<file path="src/rtl/tx_conn_pkg.sv">
// Shared types and ASCII constants for the DSKY serial-frame transmitter.
// Build option: TX_CONN_CHECKSUM_EN adds a checksum state to the enum.
package tx_conn_pkg;

  typedef enum logic [3:0] {
    IDLE,
    SOF,
    PROG,
    VERB,
    NOUN,
    R1,
    R2,
    R3,
`ifdef TX_CONN_CHECKSUM_EN
    CKSUM,
`endif
    EOF
  } state_t;

  localparam logic [7:0] CH_SOF  = 8'd60;
  localparam logic [7:0] CH_EOF  = 8'd62;
  localparam logic [7:0] CH_POS  = 8'd43;
  localparam logic [7:0] CH_NEG  = 8'd45;
  localparam logic [7:0] CH_ZERO = 8'd48;

  localparam int DIGITS_SHORT = 2;
  localparam int DIGITS_LONG  = 5;

  // Frozen copy of the display registers for the frame being sent.
  typedef struct packed {
    logic [1:0][2:0] prog;
    logic [1:0][2:0] verb;
    logic [1:0][2:0] noun;
    logic [4:0][2:0] r1;
    logic [4:0][2:0] r2;
    logic [4:0][2:0] r3;
    logic            sign_r1;
    logic            sign_r2;
    logic            sign_r3;
  } snap_t;

  function automatic logic [7:0] ascii_digit(input logic [2:0] d);
    return CH_ZERO + {5'd0, d};
  endfunction

  function automatic logic [7:0] ascii_sign(input logic s);
    return s ? CH_NEG : CH_POS;
  endfunction

endpackage

</file>
<file path="src/rtl/tx_conn_byte_mux.sv">
// Combinational byte selector: picks the snapshot digit/sign for the current
// state and byte counter and encodes it as ASCII (TX_CONN_CHECKSUM_EN adds CKSUM).
module tx_byte_mux
  import tx_conn_pkg::*;
(
  input  state_t     i_state,
  input  logic [2:0] i_cnt,
  input  snap_t      i_snap,
`ifdef TX_CONN_CHECKSUM_EN
  input  logic [2:0] i_cksum,
`endif
  output logic [7:0] o_byte
);

  logic w_sign_slot;
  assign w_sign_slot = (i_cnt == 3'(DIGITS_LONG));

  always_comb begin
    o_byte = 8'd0;
    case (i_state)
      SOF:   o_byte = CH_SOF;
      PROG:  o_byte = ascii_digit(i_snap.prog[i_cnt[0]]);
      VERB:  o_byte = ascii_digit(i_snap.verb[i_cnt[0]]);
      NOUN:  o_byte = ascii_digit(i_snap.noun[i_cnt[0]]);
      // Counter value DIGITS_LONG is the trailing sign slot of a signed field
      R1:    o_byte = w_sign_slot ? ascii_sign(i_snap.sign_r1) : ascii_digit(i_snap.r1[i_cnt]);
      R2:    o_byte = w_sign_slot ? ascii_sign(i_snap.sign_r2) : ascii_digit(i_snap.r2[i_cnt]);
      R3:    o_byte = w_sign_slot ? ascii_sign(i_snap.sign_r3) : ascii_digit(i_snap.r3[i_cnt]);
`ifdef TX_CONN_CHECKSUM_EN
      CKSUM: o_byte = ascii_digit(i_cksum);
`endif
      EOF:   o_byte = CH_EOF;
      default: o_byte = 8'd0;
    endcase
  end

endmodule

</file>
<file path="src/rtl/tx_conn.sv">
// DSKY link transmitter: snapshots the display registers on start and streams
// one ASCII frame over valid/ready. Build option: TX_CONN_CHECKSUM_EN.
module tx_conn
  import tx_conn_pkg::*;
#(
  parameter int GAP_CYCLES = 0
) (
  input  logic            clk,
  input  logic            reset,
  input  logic            start,
  input  logic [1:0][2:0] data_PROG,
  input  logic [1:0][2:0] data_VERB,
  input  logic [1:0][2:0] data_NOUN,
  input  logic [4:0][2:0] data_R1,
  input  logic [4:0][2:0] data_R2,
  input  logic [4:0][2:0] data_R3,
  input  logic            sign_R1,
  input  logic            sign_R2,
  input  logic            sign_R3,
  input  logic            TX_ready,
  output logic [7:0]      TX_byte,
  output logic            TX_valid,
  output logic            busy,
  output logic            frame_done
);

  localparam logic [3:0] GAP_LD = 4'(GAP_CYCLES);

  state_t     r_state, r_state_next;
  logic [2:0] r_cnt, r_cnt_next;
  logic [3:0] r_gap, r_gap_next;
  logic       r_pending, r_pending_next;
  logic       r_valid, r_valid_next;
  logic       r_done, r_done_next;
  snap_t      r_snap, r_snap_next;
  snap_t      w_snap_in;
  state_t     w_field_next;
  logic       w_last;
  logic       w_xfer;
  logic [7:0] w_tx_byte;
`ifdef TX_CONN_CHECKSUM_EN
  logic [2:0] r_cksum, r_cksum_next;
  logic       w_digit;
`endif

  always_comb begin
    w_snap_in         = '0;
    w_snap_in.prog    = data_PROG;
    w_snap_in.verb    = data_VERB;
    w_snap_in.noun    = data_NOUN;
    w_snap_in.r1      = data_R1;
    w_snap_in.r2      = data_R2;
    w_snap_in.r3      = data_R3;
    w_snap_in.sign_r1 = sign_R1;
    w_snap_in.sign_r2 = sign_R2;
    w_snap_in.sign_r3 = sign_R3;
  end

  tx_byte_mux u_mux (
    .i_state (r_state),
    .i_cnt   (r_cnt),
    .i_snap  (r_snap),
`ifdef TX_CONN_CHECKSUM_EN
    .i_cksum (r_cksum),
`endif
    .o_byte  (w_tx_byte)
  );

  assign w_xfer = r_valid & TX_ready;

  always_comb begin
    w_last       = 1'b1;
    w_field_next = IDLE;
    case (r_state)
      SOF:  w_field_next = PROG;
      PROG: begin w_field_next = VERB; w_last = (r_cnt == 3'(DIGITS_SHORT - 1)); end
      VERB: begin w_field_next = NOUN; w_last = (r_cnt == 3'(DIGITS_SHORT - 1)); end
      NOUN: begin w_field_next = R1;   w_last = (r_cnt == 3'(DIGITS_SHORT - 1)); end
      R1:   begin w_field_next = R2;   w_last = (r_cnt == 3'(DIGITS_LONG)); end
      R2:   begin w_field_next = R3;   w_last = (r_cnt == 3'(DIGITS_LONG)); end
`ifdef TX_CONN_CHECKSUM_EN
      R3:    begin w_field_next = CKSUM; w_last = (r_cnt == 3'(DIGITS_LONG)); end
      CKSUM: w_field_next = EOF;
`else
      R3:   begin w_field_next = EOF;  w_last = (r_cnt == 3'(DIGITS_LONG)); end
`endif
      default: w_field_next = IDLE;
    endcase
  end

`ifdef TX_CONN_CHECKSUM_EN
  // Only magnitude digits feed the checksum; signs and delimiters do not
  always_comb begin
    w_digit = 1'b0;
    case (r_state)
      PROG, VERB, NOUN: w_digit = 1'b1;
      R1, R2, R3:       w_digit = (r_cnt != 3'(DIGITS_LONG));
      default:          w_digit = 1'b0;
    endcase
  end
`endif

  always_comb begin
    r_state_next   = r_state;
    r_cnt_next     = r_cnt;
    r_gap_next     = r_gap;
    r_pending_next = r_pending;
    r_snap_next    = r_snap;
    r_valid_next   = r_valid;
    r_done_next    = 1'b0;
`ifdef TX_CONN_CHECKSUM_EN
    r_cksum_next   = r_cksum;
`endif
    if (r_state == IDLE) begin
      if (start) begin
        r_snap_next  = w_snap_in;
        r_state_next = SOF;
        r_cnt_next   = '0;
        r_gap_next   = '0;
        r_valid_next = 1'b1;
`ifdef TX_CONN_CHECKSUM_EN
        r_cksum_next = '0;
`endif
      end
    end else begin
      if (start) r_pending_next = 1'b1;
      if (w_xfer) begin
`ifdef TX_CONN_CHECKSUM_EN
        if (w_digit) r_cksum_next = r_cksum ^ w_tx_byte[2:0];
`endif
        if (w_last) begin
          r_cnt_next   = '0;
          r_state_next = w_field_next;
        end else begin
          r_cnt_next = r_cnt + 3'd1;
        end
        if (GAP_CYCLES == 0) begin
          r_valid_next = 1'b1;
        end else begin
          r_valid_next = 1'b0;
          r_gap_next   = GAP_LD;
        end
        if (r_state == EOF) begin
          r_done_next = 1'b1;
          // A request arriving with the final byte still counts as pending
          if (r_pending || start) begin
            r_snap_next    = w_snap_in;
            r_pending_next = 1'b0;
            r_state_next   = SOF;
`ifdef TX_CONN_CHECKSUM_EN
            r_cksum_next   = '0;
`endif
          end else begin
            r_state_next = IDLE;
            r_valid_next = 1'b0;
            r_gap_next   = '0;
          end
        end
      end else if (!r_valid && r_gap != 4'd0) begin
        r_gap_next = r_gap - 4'd1;
        if (r_gap == 4'd1) r_valid_next = 1'b1;
      end
    end
  end

  always_ff @(posedge clk) begin
    if (reset) begin
      r_state   <= IDLE;
      r_cnt     <= '0;
      r_gap     <= '0;
      r_pending <= 1'b0;
      r_snap    <= '0;
      r_valid   <= 1'b0;
      r_done    <= 1'b0;
`ifdef TX_CONN_CHECKSUM_EN
      r_cksum   <= '0;
`endif
    end else begin
      r_state   <= r_state_next;
      r_cnt     <= r_cnt_next;
      r_gap     <= r_gap_next;
      r_pending <= r_pending_next;
      r_snap    <= r_snap_next;
      r_valid   <= r_valid_next;
      r_done    <= r_done_next;
`ifdef TX_CONN_CHECKSUM_EN
      r_cksum   <= r_cksum_next;
`endif
    end
  end

  assign TX_byte    = w_tx_byte;
  assign TX_valid   = r_valid;
  assign busy       = (r_state != IDLE) | r_pending;
  assign frame_done = r_done;

endmodule
</file>
<file path="config.mk">
export PLATFORM = ihp-sg13g2
export DESIGN_NAME = tx_conn
export DESIGN_NICKNAME = d
export VERILOG_FILES = /design/src/rtl/tx_conn_pkg.sv /design/src/rtl/tx_conn_byte_mux.sv /design/src/rtl/tx_conn.sv
export SDC_FILE = /design/constraint.sdc
export NUM_CORES = 1
export LEC_CHECK = 0
export BUFFER_PORTS_ARGS = -buffer_cell sg13g2_buf_2
export CAP_MARGIN = 30
export CORE_MARGIN = 30
export CORE_UTILIZATION = 63
export CTS_BUF_LIST = sg13g2_buf_8
export DETAILED_ROUTE_END_ITERATION = 12
export GPL_ROUTABILITY_DRIVEN = 1
export GPL_TIMING_DRIVEN = 0
export PLACE_DENSITY = 0.87
export SYNTH_ARGS = -nofsm -noshare
export SYNTH_HDL_FRONTEND = slang
export SYNTH_SLANG_ARGS = --single-unit
</file>
<file path="constraint.sdc">
create_clock -name clk -period 3.01 [get_ports clk]
set_input_delay 0.1505 -clock clk [delete_from_list [all_inputs] [get_ports clk]]
set_output_delay 0.1505 -clock clk [all_outputs]
set_load 0.02 [all_outputs]
</file>
<file path="ihp-sg13g2_excerpts/config.mk">
# Some lines of ihp-sg13g2/config.mk
# A value set with ?= is a default, which the design's own settings replace.
export DONT_USE_CELLS += \
sg13g2_lgcp_1 \
sg13g2_sighold \
sg13g2_slgcp_1 \
sg13g2_dfrbp_2
export IO_PLACER_V ?= Metal2
export IO_PLACER_H ?= Metal3
export CORE_MARGIN ?= 17.5
export PLACE_DENSITY ?= 0.65
export MIN_ROUTING_LAYER    ?= Metal2
export MAX_ROUTING_LAYER    ?= Metal5
</file>
<file path="ihp-sg13g2_excerpts/tech.lef">
# Some lines of ihp-sg13g2/lef/sg13g2_tech.lef
LAYER Metal1
  TYPE ROUTING ;
  DIRECTION HORIZONTAL ;
  PITCH 0.42 ;
  WIDTH 0.16 ;
END Metal1
LAYER Metal2
  TYPE ROUTING ;
  DIRECTION VERTICAL ;
  PITCH 0.48 ;
  WIDTH 0.20 ;
END Metal2
LAYER Metal3
  TYPE ROUTING ;
  DIRECTION HORIZONTAL ;
  PITCH 0.42 ;
  WIDTH 0.20 ;
END Metal3
LAYER Metal4
  TYPE ROUTING ;
  DIRECTION VERTICAL ;
  PITCH 0.48 ;
  WIDTH 0.20 ;
END Metal4
LAYER Metal5
  TYPE ROUTING ;
  DIRECTION HORIZONTAL ;
  PITCH 0.42 ;
  WIDTH 0.20 ;
END Metal5
# Some lines of ihp-sg13g2/lef/sg13g2_stdcell.lef
SITE CoreSite
  CLASS CORE ;
  SIZE 0.48 BY 3.78 ;
END CoreSite
</file>
<file path="ihp-sg13g2_excerpts/setRC.tcl">
# Some lines of ihp-sg13g2/setRC.tcl
# Resistance in kohm and capacitance in pF, per um of wire. Final timing uses extracted values instead.
set_layer_rc -layer Metal2 -resistance 2.53519E-03 -capacitance 1.69121E-04
set_layer_rc -layer Metal3 -resistance 1.54329E-03 -capacitance 1.82832E-04
set_layer_rc -layer Metal4 -resistance 6.31424E-04 -capacitance 1.66454E-04
set_layer_rc -layer Metal5 -resistance 6.84051E-04 -capacitance 8.57431E-05
set_wire_rc -signal -resistance 2.07259E-03 -capacitance 1.73072E-04
set_wire_rc -clock -resistance 2.48603E-03 -capacitance 1.44812E-04
</file>
<file path="ihp-sg13g2_excerpts/cells.lib">
/* Excerpt of the cell library that the flow read, with its values unchanged. It holds, for a
   selection of cell families, the type with the most total area after synthesis of the first run.
   Some cells of the worst setup path after synthesis of the first run are included. Some of that
   path's arcs have their delay table, in full. Other cells, attributes and tables are omitted. */
/* ihp-sg13g2/lib/sg13g2_stdcell_typ_1p20V_25C.lib */
library (sg13g2_stdcell_typ_1p20V_25C) {
  delay_model : table_lookup;
  capacitive_load_unit (1,pf);
  leakage_power_unit : "1pW";
  time_unit : "1ns";
  voltage_unit : "1V";
  nom_temperature : 25;
  nom_voltage : 1.2;
  operating_conditions (sg13g2_stdcell_typ_1p20V_25C) {
    process : 1;
    temperature : 25;
    voltage : 1.2;
  }
  lu_table_template (TIMING_DELAY_7x7ds1) {
    variable_1 : input_net_transition;
    variable_2 : total_output_net_capacitance;
  }
  cell (sg13g2_a21oi_1) {
    area : 9.072;
    cell_leakage_power : 114.477;
    pin (Y) {
      direction : "output";
      function : "!((A1*A2)+B1)";
    }
    pin (A1) {
      direction : "input";
      capacitance : 0.00301392;
    }
    pin (A2) {
      direction : "input";
      capacitance : 0.00304949;
    }
    pin (B1) {
      direction : "input";
      capacitance : 0.00287829;
    }
  }
  cell (sg13g2_buf_1) {
    area : 7.2576;
    pin (X) {
      direction : "output";
      function : "A";
      timing () {
        related_pin : "A";
        timing_sense : positive_unate;
        timing_type : combinational;
        cell_fall (TIMING_DELAY_7x7ds1) {
          index_1 ("0.0186, 0.0966, 0.174, 0.3294, 0.6408, 1.263, 2.5074");
          index_2 ("0.001, 0.0234, 0.039, 0.0648, 0.108, 0.18, 0.3");
          values ( \
            "0.0526983, 0.107891, 0.142774, 0.200168, 0.296146, 0.455843, 0.722237", \
            "0.0854813, 0.142136, 0.177085, 0.234525, 0.330515, 0.491617, 0.756459", \
            "0.105421, 0.163464, 0.198522, 0.256115, 0.352066, 0.511884, 0.778005", \
            "0.132725, 0.194589, 0.229552, 0.287209, 0.383192, 0.54323, 0.809102", \
            "0.16867, 0.237272, 0.27227, 0.32979, 0.425438, 0.585066, 0.851331", \
            "0.212305, 0.292907, 0.329177, 0.387075, 0.482603, 0.641712, 0.908017", \
            "0.262584, 0.362418, 0.402889, 0.463657, 0.559591, 0.719389, 0.985341" \
          );
        }
      }
    }
    pin (A) {
      direction : "input";
      capacitance : 0.00226339;
    }
  }
  cell (sg13g2_buf_8) {
    area : 23.5872;
    cell_leakage_power : 692.69;
    pin (X) {
      direction : "output";
      function : "A";
    }
    pin (A) {
      direction : "input";
      capacitance : 0.00856578;
    }
  }
  cell (sg13g2_dfrbpq_1) {
    area : 48.9888;
    cell_leakage_power : 510.516;
    pin (Q) {
      direction : "output";
      function : "IQ";
    }
    pin (CLK) {
      direction : "input";
      capacitance : 0.00276968;
    }
    pin (D) {
      direction : "input";
      capacitance : 0.00141962;
    }
    pin (RESET_B) {
      direction : "input";
      capacitance : 0.00508666;
    }
    ff (IQ,IQN) {
      clear : "RESET_B'";
      clocked_on : "CLK";
      next_state : "D";
    }
  }
  cell (sg13g2_mux2_1) {
    area : 18.144;
    cell_leakage_power : 246.339;
    pin (X) {
      direction : "output";
      function : "(!S*A0)+(S*A1)";
    }
    pin (A0) {
      direction : "input";
      capacitance : 0.00278055;
    }
    pin (A1) {
      direction : "input";
      capacitance : 0.00288461;
    }
    pin (S) {
      direction : "input";
      capacitance : 0.00505031;
    }
  }
  cell (sg13g2_nand2_1) {
    area : 7.2576;
    cell_leakage_power : 81.2456;
    pin (Y) {
      direction : "output";
      function : "!(A*B)";
    }
    pin (A) {
      direction : "input";
      capacitance : 0.00288593;
    }
    pin (B) {
      direction : "input";
      capacitance : 0.00297812;
    }
  }
  cell (sg13g2_nor2b_1) {
    area : 9.072;
    pin (Y) {
      direction : "output";
      function : "!(A+!B_N)";
      timing () {
        related_pin : "B_N";
        timing_sense : positive_unate;
        timing_type : combinational;
        cell_rise (TIMING_DELAY_7x7ds1) {
          index_1 ("0.0186, 0.0966, 0.174, 0.3294, 0.6408, 1.263, 2.5074");
          index_2 ("0.001, 0.0234, 0.039, 0.0648, 0.108, 0.18, 0.3");
          values ( \
            "0.0718906, 0.203199, 0.292994, 0.441362, 0.689935, 1.10338, 1.79305", \
            "0.105429, 0.236985, 0.327056, 0.475574, 0.724119, 1.13847, 1.82787", \
            "0.126989, 0.258726, 0.348764, 0.49739, 0.746092, 1.15988, 1.85035", \
            "0.15766, 0.290193, 0.380441, 0.529099, 0.777586, 1.19165, 1.88131", \
            "0.199678, 0.335331, 0.425212, 0.574097, 0.822785, 1.23694, 1.92687", \
            "0.257633, 0.399417, 0.489182, 0.638048, 0.887326, 1.3009, 1.99071", \
            "0.33249, 0.488753, 0.578974, 0.728364, 0.977157, 1.39116, 2.08124" \
          );
        }
      }
    }
    pin (A) {
      direction : "input";
      capacitance : 0.00292348;
    }
    pin (B_N) {
      direction : "input";
      capacitance : 0.00226593;
    }
  }
  cell (sg13g2_xnor2_1) {
    area : 14.5152;
    pin (Y) {
      direction : "output";
      function : "!(A^B)";
      timing () {
        related_pin : "B";
        timing_sense : non_unate;
        timing_type : combinational;
        cell_rise (TIMING_DELAY_7x7ds1) {
          index_1 ("0.0186, 0.0966, 0.174, 0.3294, 0.6408, 1.263, 2.5074");
          index_2 ("0.001, 0.0234, 0.039, 0.0648, 0.108, 0.18, 0.3");
          values ( \
            "0.04714, 0.18021, 0.270233, 0.418857, 0.667403, 1.08137, 1.77114", \
            "0.0754391, 0.216223, 0.306536, 0.455278, 0.70431, 1.11826, 1.80917", \
            "0.0931871, 0.250497, 0.341779, 0.490536, 0.739384, 1.15429, 1.84316", \
            "0.117208, 0.310498, 0.410206, 0.56315, 0.812356, 1.22616, 1.91621", \
            "0.149833, 0.402467, 0.524303, 0.697577, 0.959387, 1.37655, 2.06584", \
            "0.191337, 0.52849, 0.685582, 0.903255, 1.20989, 1.66133, 2.36013", \
            "0.243792, 0.692733, 0.905899, 1.19166, 1.58563, 2.13011, 2.91259" \
          );
        }
      }
    }
    pin (A) {
      direction : "input";
      capacitance : 0.00562179;
    }
    pin (B) {
      direction : "input";
      capacitance : 0.00508831;
    }
  }
}
</file>
# Word level (Yosys, flattened, before mapping)
# Index checks and enable logic that the tools add are counted.
# totals
word_cells	131
latch_bits	0
memories	0
ram_bits	0
output_inout_bits	11
rom_bits	0
reg_bits	80
inputBits	70
# classes
bitwise	3
n_mux	54
multipliers	0
n_shift	0
n_reduce_logical	20
add_sub_neg	8
magnitude_cmp	2
n_div	0
n_eq_ne	14
# ops
op	count
2-to-1 mux 66 bit	5
one-hot mux 8 bit (8 select lines)	1
2-to-1 mux 3 bit	16
2-to-1 mux 4 bit	11
adder 6 x 3 -> 7 bit, first input constant	6
one-hot mux 4 bit (7 select lines)	1
binary-select mux 3 bit (select 3 bit)	3
2-to-1 mux 8 bit	3
equality test 4 x 3 -> 1 bit, second input constant	4
2-to-1 mux 1 bit	13
nonzero test 3 bit	3
OR reduction 3 bit	3
equality test 4 x 1 -> 1 bit, second input constant	2
equality test 4 x 2 -> 1 bit, second input constant	2
AND reduction 4 bit	2
nonzero test 4 bit	2
AND reduction 3 bit	2
nonzero test 2 bit	3
equality test 4 bit, second input constant	1
zero test 4 bit	1
less-than comparator 3 x 4 -> 1 bit, second input constant	1
subtractor 4 x 1 -> 4 bit, second input constant	1
adder 3 x 1 -> 3 bit, second input constant	1
equality test 3 x 1 -> 1 bit, second input constant	1
13 further kinds	13

# Logic depth before layout (Yosys ltp)
# Gate-level depths: netlist of the first run.
# depth
word_depth	7
mapped_depth	10
ltp_nobuf	5

# Cells and area by module
# Synthesis of the first run repeated with hierarchy kept, for this count alone.
# hier_totals
cells_unflattened	525
area_unflattened_um2	8231.6
# modules_own_cells
module	seq_area_each_um2	area_each_um2	n_inst	cells_each
tx_conn	3919.1	6667.8	1	396
tx_byte_mux	0.0	1563.7	1	129

# Worst setup path before layout of the first run
# No wires, ideal clock.
# synth_timing
kind	register to output
from	register r_state[1]
to	output TX_byte[4]
required_time_ns	2.859
setup_slack_ns	1.822
arrival_ns	1.038
path_stages_with_launch	6
cell_sequence	dfrbpq_1 -> buf_16 -> buf_1 -> nor3_1 -> xnor2_1 -> nor2b_1
# synth_between
elab_chain_cells	2
word_cells_on_any_way	9
# synth_rtl
element	line	source
from (decl)	tx_conn.sv:29	state_t r_state, r_state_next;
from (signal assigned)	tx_conn.sv:179	r_state <= r_state_next;
equality test 4 bit (tied with other cells)	tx_conn_byte_mux.sv:20	case (i_state)
one-hot mux 8 bit (8 select lines) (*)	tx_conn_byte_mux.sv:20	
to (decl)	tx_conn.sv:21	output logic [7:0] TX_byte,
# Mark *: on every way between the ends. The rest lies on a longest branch, timed or not.

# Worst setup path after layout of the first run
# layout_timing
from	register r_cnt[1]
to	output TX_byte[1]
# layout_between
elab_chain_cells	5
word_cells_on_any_way	14
# layout_rtl
element	line	source
from (decl)	tx_conn.sv:30	logic [2:0] r_cnt, r_cnt_next;
from (signal assigned)	tx_conn.sv:180	r_cnt <= r_cnt_next;
binary-select mux 3 bit (select 3 bit), on equally long branches	tx_conn_byte_mux.sv:28, tx_conn_byte_mux.sv:26, tx_conn_byte_mux.sv:27	
2-to-1 mux 3 bit, on equally long branches	tx_conn_byte_mux.sv:28, tx_conn_byte_mux.sv:26, tx_conn_byte_mux.sv:27	
adder 6 x 3 -> 7 bit	tx_conn_pkg.sv:43	return CH_ZERO + {5'd0, d};
2-to-1 mux 8 bit, on equally long branches	tx_conn_byte_mux.sv:28, tx_conn_byte_mux.sv:26, tx_conn_byte_mux.sv:27	
one-hot mux 8 bit (8 select lines) (*)	tx_conn_byte_mux.sv:20	
# Mark *: on every way between the ends. The rest lies on a longest branch, timed or not. The select of a mux whose other input is x is not followed.

# Cells and area after synthesis of the first run, for the excerpt's cell types
# synth_cells_by_type
lib_cell	count	area_um2
dfrbpq_1	80	3919.1
nand2_1	147	1066.9
a21oi_1	93	843.7
buf_8	10	235.9
mux2_1	13	235.9
nor2b_1	16	145.2
buf_1	17	123.4
xnor2_1	2	29.0
types not in the excerpt (28)	177	1750.6
all cells	555	8349.6

# Worst setup path after synthesis of the first run, arc by arc
# No wires, ideal clock.
# synth_path_start
kind	register to output
launch_clk_at_ns	0.0000
# synth_arcs
lib_cell	arc	edge_in_out	input_transition_ns	fanout	load_cap_pF	arc_delay_ns
dfrbpq_1	CLK to Q	rise to fall	0.0000	4	0.0254	0.2044
buf_16	A to X	fall to fall	0.0845	10	0.0313	0.0999
buf_1	A to X	fall to fall	0.0240	10	0.0325	0.1306
nor3_1	A to Y	fall to rise	0.1068	1	0.0051	0.1414
xnor2_1	B to Y	rise to rise	0.1091	2	0.0223	0.2147
nor2b_1	B_N to Y	rise to rise	0.2148	1	0.0200	0.2470
# synth_path_end
arrival_ns	1.0379
required_time_ns	2.8595
setup_slack_ns	1.8216

==> results of run 1 <==
state kept, by name, indices dropped and copies added, names as in the netlist:
register,count
r_cnt,3
r_gap,4
r_state,4
r_pending,1
r_snap,66
TX_valid,1
frame_done,1
worst register-to-register path, stage delays in order, from the launching register on:
cell and delay [ns]:
dfrbpq_1 0.19, buf_8 0.09, buf_1 0.15, nor2_2 0.13, nand3_1 0.23, a21oi_2 0.18, buf_8 0.12, buf_1 0.24
buf_4 0.18, buf_1 0.16, nand2_1 0.10, a21oi_1 0.09
layer usage:
| metal | wire [um] | up-vias | share of wire (%) | global-route usage [%] |
|---|---|---|---|---|
| Metal1 | - | 2287 | - | - |
| Metal3 | 8210 | 245 | 41 | 13.1 |
| Metal5 | 109 | - | 0.54 | 0 |
| Metal2 | 10400 | 2049 | 51 | 23.2 |
| Metal4 | 1490 | 8 | 7.4 | 0.418 |
cells by family (layout without fill, tap and decap cells):
logic type / count (synthesis) / after routing / synth area share [%]
DFF: 80 / 80 / 46.9
muxes: 14 / 14 / 3.28
and+or+nand+nor: 259 / 259 / 25.5
xor gates and xnor gates: 3 / 3 / 0.522
other: 2 / 82 / 0.174
AOI/OAI and AO/OA: 137 / 137 / 15.7
buffers and inverters: 60 / 190 / 7.91
worst min-delay path by stage:
stage | from | to | slack, ns | cells past startpoint
6_report | data_R3[4] | r_snap[7]$_SDFFE_PP0P_ | 0.09 | 3
5_1_grt | data_NOUN[5] | r_snap[53]$_SDFFE_PP0P_ | 0.08 | 3
4_1_cts | data_NOUN[5] | r_snap[53]$_SDFFE_PP0P_ | 0.08 | 3
3_5_place_dp | r_gap[3]$_SDFFE_PP0P_ | r_gap[3]$_SDFFE_PP0P_ | 0.28 | 2
3_3_place_gp | r_gap[3]$_SDFFE_PP0P_ | r_gap[3]$_SDFFE_PP0P_ | 0.26 | 2
2_1_floorplan | r_gap[3]$_SDFFE_PP0P_ | r_gap[3]$_SDFFE_PP0P_ | 0.25 | 2
power by group through the flow:
stage | combinational (mW) | sequential (mW) | clock [mW]
detailed placement | 0.312 | 1.57 | 0
floorplan | 0.204 | 1.56 | 0
CTS | 0.314 | 1.56 | 0.690
global placement | 0.285 | 1.57 | 0
finish | 0.318 | 1.56 | 0.680
global route | 0.350 | 1.56 | 0.725
area by class of cell:
type | count | share of cell area [%]
sequential | 80 | 38.1
timing repair buffer | 113 | 9.33
multi-input combinational | 413 | 36.5
tie | 82 | 5.78
inverter | 14 | 0.740
clock buffer | 17 | 3.90
buffer | 46 | 5.68
placed cells by master, fill, tap and decap left out, drive strengths merged, types with 14 or more instances in the layout:
| cell | count |
|---|---|
| tiehi | 80 |
| o21ai | 25 |
| a21oi | 95 |
| nor2b | 16 |
| nor2 | 19 |
| nand2 | 148 |
| nand3 | 20 |
| buf | 176 |
| inv | 14 |
| dfrbpq | 80 |
through the flow:
stage / power [mW] / util (%) / hold slack, ns / worst slack [ns] / instance area [sq um]
floorplan: 1.76 / - / 0.250 / 1.82 / 8930
global placement: 1.85 / 74.0 / 0.263 / 1.54 / 9630
detailed placement: 1.88 / 76.0 / 0.275 / 1.06 / 9890
CTS: 2.56 / 79.1 / 0.0784 / 0.995 / 10300
global route: 2.64 / 79.1 / 0.0755 / 0.831 / 10300
finish: 2.56 / 79.1 / 0.0903 / 0.961 / 10300
==> key figures, run 1 <==
Detailed routing
  • DR iter-0 viols: around 330
  • Wire length per cell: 26.4 um
  • Initial DRT Pass Iterations: 5
  • Routed vias: roughly 4600
  • Drc violations: 0
  • Routed wire length: 20.2 mm
  • Post-route ant nets: 0
  • Via/cell ratio: around 6

Clocking
  • Clock-pin slew on the worst setup and hold paths: about 0.030 ns
  • Worst-skew pair later-pin latency: 0.23 ns
  • Hold buffers post-CTS: 0
  • Post_cts resized: 0
  • CTS H-tree depth: 4
  • CTS tree: done
  • CTS root buf: buf_8
  • Setup Buffers After CTS: 0
  • Sink Count: 80
  • CTS max path bufs: 2
  • Num CTS Buffers: 17

Power and ir drop
  • P_leak: about 230 nW
  • Share of power burned in combinational logic: between 10% and 20%
  • Register share of total power: about three fifths
  • Internal power: 2.08 mW
  • Pwr Density: 248 nW/um^2
  • Clock Power Share: 26.6%
  • Switching pwr: 0.476 mW
  • Switch share: between 10% and 20%
  • Maximum vdd drop: 4.79 mV

Critical path
  • Worst R2R End: r_snap[24]$_SDFFE_PP0P_
  • Worst Path Required: 2.86 ns
  • Crit-path slowest cell: buf_1
  • Critical path's largest stage delay: about 0.23 ns
  • CP Data Arrival Time: around 1.9 ns
  • WP buf/inv: 5
  • Crit end category: primary output
  • CP dominant cell by count: buf_1
  • FF-to-FF Start: r_state[2]$_SDFFE_PP0P_
  • Cell family with most CP delay: buffers and inverters
  • Worst R2R Setup Slack: between 1 and 1.5 ns
  • CP endpoint: TX_byte[1]
  • Crit-path cells: buf_2 -> buf_1 -> buf_1 -> buf_1 -> nand2b_1 -> o21ai_1 -> a22oi_1 -> o21ai_1 -> nand4_1 -> buf_2
  • CP startpoint kind: register
  • CP Max Fanout: 8
  • Crit path depth: 10
  • R2r worst-path depth: 11
  • Critical Path Start: r_cnt[1]$_SDFFE_PP0P_
  • Setup CP Type: reg -> out

Logic synthesis
  • Cell area after technology mapping: between 8000 and 9000 sq um
  • Gate count after technology mapping: around 560
  • Synth area leaders: dfrbpq_1 (47%), nand2_1 (13%), a21oi_1 (10%)
  • Register bit total from synthesis: 80
  • Ys Warns: 1
  • Seq/Total Area, Yosys: 46.9%
  • Synth area leader: dfrbpq_1
  • Most numerous cell in the Yosys netlist: nand2_1
  • Yosys top cell area share: around 47%
  • Commonest cells in the netlist: nand2_1 (147), a21oi_1 (93), dfrbpq_1 (80)
  • Syn Area/Cell: between 15 and 20 sq um
  • Distinct cells, synth: 36
  • Primary FF master, synth: dfrbpq_1

Finish
  • Area of the multi-input gates: 3760 sq um
  • Share of cells above drive strength 1: between 10% and 20%
  • Fin cells: about 770
  • NumNets Final: 837
  • Sequential cell area: roughly 4000 sq um
  • P&R area growth vs syn: 23.3%
  • ANT cells: 0
  • Filler cells: between 500 and 600

Timing
  • Max Freq: 0.488 GHz
  • RSZ-0062 raised after global routing: no
  • Final setup viols: 0
  • Tcrit/Tclk final: 68.1%
  • Clk_skew: 0.00379 ns
  • Max-fanout violation count: 1
  • Setup TNS: 0 ns
  • Fin crit period: roughly 2.0 ns
  • Slew Viols, Final: 0
  • Max_slew headroom: 86.5%
  • Actual slew at the worst max-slew pin: 0.339 ns
  • Final Hold Viols: 0

Flow run
  • Max Cap Viol: 0

Global route
  • Total GRT Usage: 8.89%
  • Vias in the first global route: 4543
  • GRT overflow: 0
  • Largest net degree at the start of global routing: 17
  • Global-route wire length before repair: about 31 mm
  • Initial antenna violation count: 0

Die
  • Die area: 30700 sq um
  • I/O pins: between 80 and 90
  • Tap Count: 0
  • Die height: approximately 180 um
  • Die Span X: 175 um
  • Core Area: roughly 13000 sq um
  • Initial Util: between 60% and 70%
  • Site Rows: 30

Worst hold path
  • Worst Hold Class: in -> reg

Outcome
  • Failing checks: max-fanout violations
  • Outcome: finished, violations left

Place
  • # placed instances: approximately 750
  • Placer congestion estimate: between 0.5 and 0.6
  • I/O Buffers: 77
  • DPL Wire Length: ~16 mm
No activity file was read; power rests on OpenSTA's default activity.
==> inputs of run 2 (changes only) <==
- CORE_UTILIZATION: 63 -> 53
- PLACE_DENSITY: 0.87 -> 0.78
- clock period: 3.01 -> 1.8 ns (I/O delays scaled with it)
==> run 2 against run 1 <==
The flow still finishes with violations (max-fanout violations). Non-clock buffer count up 16. Final cell count increased by 2.1%. Worst setup slack lost 0.88 ns. Core utilization down 12 points. Worst hold slack lost 0.064 ns. Register-to-register slack worse by 0.96 ns. Power up 67%. Combinational power grew 66%. Clock power rose by 68%. Clock skew about the same. Largest cell class unchanged.
==> key figures, run 2 (same netlist as run 1, synthesis figures left out) <==
Outcome
  • Outcome: finished, violations left
  • Failing checks: max-fanout violations

Critical path
  • FF-to-FF Start: r_state[2]$_SDFFE_PP0P_
  • CP startpoint kind: register
  • CP Max Fanout: 8 (unchanged)
  • Worst Path Required: 1.89 ns (-0.97 ns)
  • CP dominant cell by count: buf_1
  • CP Data Arrival Time: 1.81 ns (-0.09 ns)
  • Setup CP Type: reg -> reg
  • R2r worst-path depth: 19 (+8)
  • Critical path's largest stage delay: 0.19 ns (-0.04 ns)
  • Crit end category: register
  • Worst R2R End: TX_valid$_SDFFE_PP0P_
  • Worst R2R Setup Slack: 0.08 ns (-0.96 ns)
  • Crit-path slowest cell: dfrbpq_2
  • Crit-path cells: buf_8 -> buf_8 -> nor2_2 -> nand3_1 -> buf_1 -> buf_1 -> buf_1 -> buf_1 -> buf_1 -> buf_1 -> buf_1 -> buf_1 -> buf_1 -> buf_1 -> buf_1 -> buf_1 -> buf_2 -> inv_2 -> a221oi_1

Worst hold path
  • Worst Hold Class: in -> reg
  • Hold worst-path end: r_snap[6]$_SDFFE_PP0P_
  • Hold_sp: data_R3[3]
  • Min-Delay Path Depth: 3 (unchanged)

Finish
  • Commonest non-fill, non-tap cell in the layout: nand2_1
  • Largest register FFs: 66 (unchanged)
  • Share of cells above drive strength 1: 18.8% (+2.0 points)
  • ANT cells: 0 (unchanged)
  • Top reg by flops: r_snap
  • Biggest regs: r_snap (66), r_gap (4), r_state (4)
  • Fin cells: 781 (+2.1%)
  • Most frequent cells in the layout: nand2_1 (147), buf_2 (101), a21oi_1 (93), tiehi (80), dfrbpq_1 (79)
  • NumNets Final: 853 (+1.9%)
  • Filler cells: 804 (+45%)
  • P&R area growth vs syn: 25.6%

Timing
  • Fin crit period: 1.72 ns
  • Slew Viols, Final: 0 (unchanged)
  • Clk_skew: 0.00368 ns (-0.000107 ns)
  • Setup TNS: 0 ns (unchanged)
  • Final worst slack: 0.0802 ns (-0.881 ns)
  • Final Hold Viols: 0 (unchanged)
  • Final setup viols: 0 (unchanged)
  • Max-fanout violation count: 1 (unchanged)
  • Tcrit/Tclk final: 95.5%
  • Max Freq: 0.581 GHz
  • Actual slew at the worst max-slew pin: 0.321 ns (-0.0187 ns)
  • RSZ-0062 raised after global routing: no
  • Max_slew headroom: 87.2% (+0.75 points)

Power and ir drop
  • Pwr Density: 408 nW/um^2 (+64%)
  • Pwr Total: 4.27 mW (+67%)
  • Maximum vdd drop: 10.9 mV (+130%)
  • P_leak: 375 nW (+61%)

Clocking
  • Clock-pin slew on the worst setup and hold paths: 0.03 ns (about the same)
  • Worst-skew pair later-pin latency: 0.23 ns (about the same)
  • CTS max path bufs: 2 (unchanged)
  • CTS tree: done
  • CTS root buf: buf_8
  • Sink Count: 80 (unchanged)
  • Hold buffers post-CTS: 0 (unchanged)
  • CTS H-tree depth: 4 (unchanged)
  • Num CTS Buffers: 17 (unchanged)

Place
  • Pre-CTS setup slack: -0.178 ns (-1.24 ns)
  • DPL Wire Length: 16.1 mm (-1.5%)
  • Placer congestion estimate: 0.529 (+3.7%)
  • # placed instances: 748 (unchanged)
  • I/O Buffers: 77 (unchanged)

Detailed routing
  • Routed wire length: 19.9 mm (-1.7%)
  • Drc violations: 0 (unchanged)
  • DR iter-0 viols: 248 (-26%)
  • Wire length per cell: 25.5 um (-3.7%)
  • Routed vias: 4523 (-1.4%)
  • Initial DRT Pass Iterations: 4 (-1)
  • Post-route ant nets: 0 (unchanged)
  • Via/cell ratio: 5.79 (-3.5%)

Die
  • Core Area: 15600 sq um (+20%)
  • I/O pins: 81 (unchanged)
  • Initial Util: 53.6% (-11 points)
  • Die height: 186 um (+5.9%)
  • Die Span X: 186 um (+5.9%)
  • Tap Count: 0 (unchanged)
  • Die area: 34400 sq um (+12%)
  • Site Rows: 33 (+10%)

Global route
  • Total GRT Usage: 7.89% (-0.99 points)
  • Global-route wire length before repair: 30.4 mm (-1.3%)
  • Vias in the first global route: 4509 (-0.75%)
  • Initial antenna violation count: 0 (unchanged)
  • GRT overflow: 0 (unchanged)
  • Largest net degree at the start of global routing: 17 (unchanged)

Flow run
  • Max Cap Viol: 0 (unchanged)
[run 2: report_power, final]
part / total [mW] / internal [mW] / switching (mW)
clock: 1.14 / 0.686 / 0.454
combinational: 0.527 / 0.238 / 0.290
sequential: 2.61 / 2.56 / 0.0493
total: 4.27 / 3.48 / 0.793
[run 2: area by class of cell]
type,instances,area [sq um],share of cell area [%]
buffer,46,591,5.64
clock buffer,17,401,3.82
inverter,14,78.0,0.744
multi-input combinational,413,3760,35.9
sequential,80,3920,37.4
tie,82,595,5.67
timing repair buffer,129,1140,10.8
[run 2: stage by stage]
stage | area, sq um | utilization (%) | hold slack (ns)
finish | 10500 | 67.4 | 0.0258
global route | 10500 | 67.4 | 0.00865
CTS | 10400 | 66.9 | 0.0109
detailed placement | 9890 | 63.5 | 0.263
global placement | 9630 | 61.9 | 0.261
floorplan | 8930 | - | 0.196
[run 2: worst max-delay path by stage]
stage	start	endpoint	slack, ns	cells past startpoint
3_3_place_gp	r_cnt[1]$_SDFFE_PP0P_	TX_byte[1]	0.42	8
6_report	r_state[2]$_SDFFE_PP0P_	TX_valid$_SDFFE_PP0P_	0.08	19
4_1_cts	r_state[1]$_SDFFE_PP0P_	TX_byte[2]	0.02	9
2_1_floorplan	TX_valid$_SDFFE_PP0P_	r_snap[33]$_SDFFE_PP0P_	0.65	8
5_1_grt	r_state[2]$_SDFFE_PP0P_	TX_valid$_SDFFE_PP0P_	0.003	19
3_5_place_dp	r_state[2]$_SDFFE_PP0P_	r_snap[31]$_SDFFE_PP0P_	-0.18	11
[run 2: routing by layer]
metal / share of wire, % / vias to the layer above / track usage (%) / routed length [um]
Metal1: - / 2317 / - / -
Metal2: 52 / 2032 / 20.6 / 10300
Metal3: 43 / 174 / 11.9 / 8470
Metal4: 5.4 / 0 / 0 / 1080
Metal5: 0 / - / 0 / 0
[run 2: critical path, delay by kind of cell (launching register included)]
kind / cells / cell delay (ns)
AOI/OAI and AO/OA: 1 / 0.07
DFF: 1 / 0.19
buffers and inverters: 16 / 1.14
and+or+nand+nor: 2 / 0.21
[run 2: what timing repair did]
action	in CTS	in global routing
resized for setup	7	16
endpoints found under the hold margin	0	0
pin swaps	1	3
setup buffers	15	1
setup endpoints to repair	36	37
==> inputs of run 3 (changes only) <==
- CORE_UTILIZATION: 53 -> 48
- PLACE_DENSITY: 0.78 -> 0.71
==> run 3 against run 2 <==
The run still ends with max-fanout violations unresolved. Final cell count is 1.2% lower. Largest cell class unchanged. First-iteration DRC count is 42% lower. Clock power hardly changed. Combinational power hardly changed.
==> key figures, run 3 (same netlist as run 1, synthesis figures left out) <==
Outcome
  • Outcome: finished, violations left
  • Failing checks: max-fanout violations

Worst hold path
  • Worst Hold Class: in -> reg
  • Hold_sp: data_R3[10]
  • Hold worst-path end: r_snap[13]$_SDFFE_PP0P_
  • Min-Delay Path Depth: 3 (unchanged)

Power and ir drop
  • Maximum vdd drop: 4.02 mV (-63%)
  • Pwr Density: 410 nW/um^2 (+0.50%)
  • P_leak: 456 nW (+22%)
  • Pwr Total: 4.27 mW (-0.11%)

Timing
  • Max-fanout violation count: 1 (unchanged)
  • Fin crit period: 1.68 ns (-0.0378 ns)
  • Max_slew headroom: 86.0% (-1.2 points)
  • Clk_skew: 0.00843 ns (+0.00475 ns)
  • RSZ-0062 raised after global routing: no
  • Tcrit/Tclk final: 93.4% (-2.1 points)
  • Actual slew at the worst max-slew pin: 0.350 ns (+0.0296 ns)
  • Slew Viols, Final: 0 (unchanged)
  • Max Freq: 0.595 GHz (+2.2%)
  • Final setup viols: 0 (unchanged)
  • Final Hold Viols: 0 (unchanged)

Critical path
  • Worst R2R Setup Slack: 0.12 ns (+0.04 ns)
  • Worst R2R End: r_snap[7]$_SDFFE_PP0P_
  • CP Data Arrival Time: 1.59 ns (-0.22 ns)
  • FF-to-FF Start: r_state[2]$_SDFFE_PP0P_
  • R2r worst-path depth: 12 (-7)
  • CP Max Fanout: 8 (unchanged)
  • Worst Path Required: 1.71 ns (-0.18 ns)
  • Crit end category: primary output
  • CP startpoint kind: register
  • Setup CP Type: reg -> out

Clocking
  • CTS H-tree depth: 4 (unchanged)
  • CTS tree: done
  • Clock-pin slew on the worst setup and hold paths: 0.03 ns (about the same)
  • CTS root buf: buf_8
  • Num CTS Buffers: 17 (unchanged)
  • Sink Count: 80 (unchanged)
  • CTS max path bufs: 2 (unchanged)
  • Worst-skew pair later-pin latency: 0.23 ns (about the same)

Die
  • Core Area: 16900 sq um (+8.6%)
  • Tap Count: 0 (unchanged)
  • Die Span X: 192 um (+3.4%)
  • Site Rows: 34 (+3.0%)
  • Initial Util: 49.4% (-4.2 points)
  • Die height: 192 um (+3.4%)
  • Die area: 36800 sq um (+7.0%)
  • I/O pins: 81 (unchanged)

Detailed routing
  • Wl on Metal2: 9.87 mm (-4.5%)
  • Via/cell ratio: 5.63 (-2.8%)
  • Post-route ant nets: 0 (unchanged)
  • Wire length per cell: 25.4 um (-0.41%)
  • Routed wire length: 19.6 mm (-1.6%)
  • Routed vias: 4347 (-3.9%)
  • DR iter-0 viols: 145 (-42%)
  • Metal3 wire len: 8.56 mm (+1.0%)
  • WL Metal4: 1.15 mm (+6.3%)
  • Initial DRT Pass Iterations: 4 (unchanged)
  • Drc violations: 0 (unchanged)

Place
  • Placer congestion estimate: 0.512 (-3.2%)
  • # placed instances: 748 (unchanged)
  • DPL Wire Length: 16.2 mm (+0.35%)
  • I/O Buffers: 77 (unchanged)

Finish
  • Fin cells: 772 (-1.2%)
  • Biggest regs: r_snap (66), r_gap (4), r_state (4)
  • Share of cells above drive strength 1: 18.4% (-0.43 points)
  • Largest register FFs: 66 (unchanged)
  • Final core utilization: 61.7% (-5.7 points)
  • NumNets Final: 844 (-1.1%)
  • P&R area growth vs syn: 24.8%
  • Commonest non-fill, non-tap cell in the layout: nand2_1
  • ANT cells: 0 (unchanged)
  • Top reg by flops: r_snap
  • Most frequent cells in the layout: nand2_1 (147), buf_2 (100), a21oi_1 (93), dfrbpq_1 (80), tiehi (80)

Global route
  • Initial antenna violation count: 0 (unchanged)
  • Largest net degree at the start of global routing: 17 (unchanged)
  • Total GRT Usage: 7.21% (-0.69 points)
  • Vias in the first global route: 4457 (-1.2%)
  • GRT overflow: 0 (unchanged)
  • Global-route wire length before repair: 30.1 mm (-1.2%)

Flow run
  • Max Cap Viol: 0 (unchanged)
==> run 3: how the worst max path moves through the flow <==
| stage | start | to | slack, ns | depth (start not counted) |
|---|---|---|---|---|
| after floorplan | TX_valid$_SDFFE_PP0P_ | r_snap[33]$_SDFFE_PP0P_ | 0.65 | 8 |
| after global placement | r_cnt[1]$_SDFFE_PP0P_ | TX_byte[1] | 0.40 | 8 |
| after detailed placement | r_state[2]$_SDFFE_PP0P_ | r_snap[31]$_SDFFE_PP0P_ | -0.09 | 11 |
| after CTS | r_state[1]$_SDFFE_PP0P_ | TX_byte[2] | 0.003 | 9 |
| after global routing | r_cnt[0]$_SDFFE_PP0P_ | TX_byte[1] | 0.00008 | 10 |
| final | r_cnt[0]$_SDFFE_PP0P_ | TX_byte[1] | 0.12 | 10 |
==> run 3: where the power goes <==
group	switching (mW)	total, mW	internal, mW
clock	0.450	1.14	0.686
combinational	0.288	0.529	0.240
sequential	0.0476	2.60	2.56
total	0.786	4.27	3.48
==> run 3: metrics by stage <==
stage,TNS (ns),hold slack [ns],cell area [sq um],setup slack [ns]
6_report,0,0.0268,10400,0.118
5_1_grt,0,0.0000261,10400,0.0000840
4_1_cts,0,0.0108,10300,0.00280
3_5_place_dp,-1.92,0.261,9890,-0.0950
3_3_place_gp,0,0.262,9630,0.400
2_1_floorplan,0,0.196,8930,0.646
==> run 3: repair_timing <==
| action | 4_1_cts | 5_1_grt |
|---|---|---|
| pin swaps | 2 | 3 |
| hold buffers | 0 | 3 |
| gates cloned | 0 | 0 |
| resized for setup | 7 | 10 |
| setup endpoints to repair | 28 | 18 |
| setup buffers | 2 | 2 |
| hold endpoints to repair | 0 | 3 |
==> run 3: routing by layer <==
layer / part of all wire (%) / GRT usage [%]
Metal2: 50 / 17.5
Metal3: 44 / 11.4
Metal4: 5.9 / 0.653
Metal5: 0 / 0
==> run 3: worst max-delay path: stages, from the launching register on <==
cell and delay (ns):
dfrbpq_1 0.17, buf_4 0.12, buf_2 0.10, buf_4 0.12
buf_2 0.11, buf_2 0.14, o21ai_1 0.06, a21o_1 0.11
a22oi_1 0.10, nand4_1 0.17, buf_2 0.15
==> run 3: layout make-up <==
cell class	instances	area, sq um
fillers	929	6480
repair buffers	120	1070
clock buffers	17	401
inverters	14	76.2
tie cells	82	595
flip-flops and latches	80	3920
multi-input cells	413	3770
plain buffers	46	591
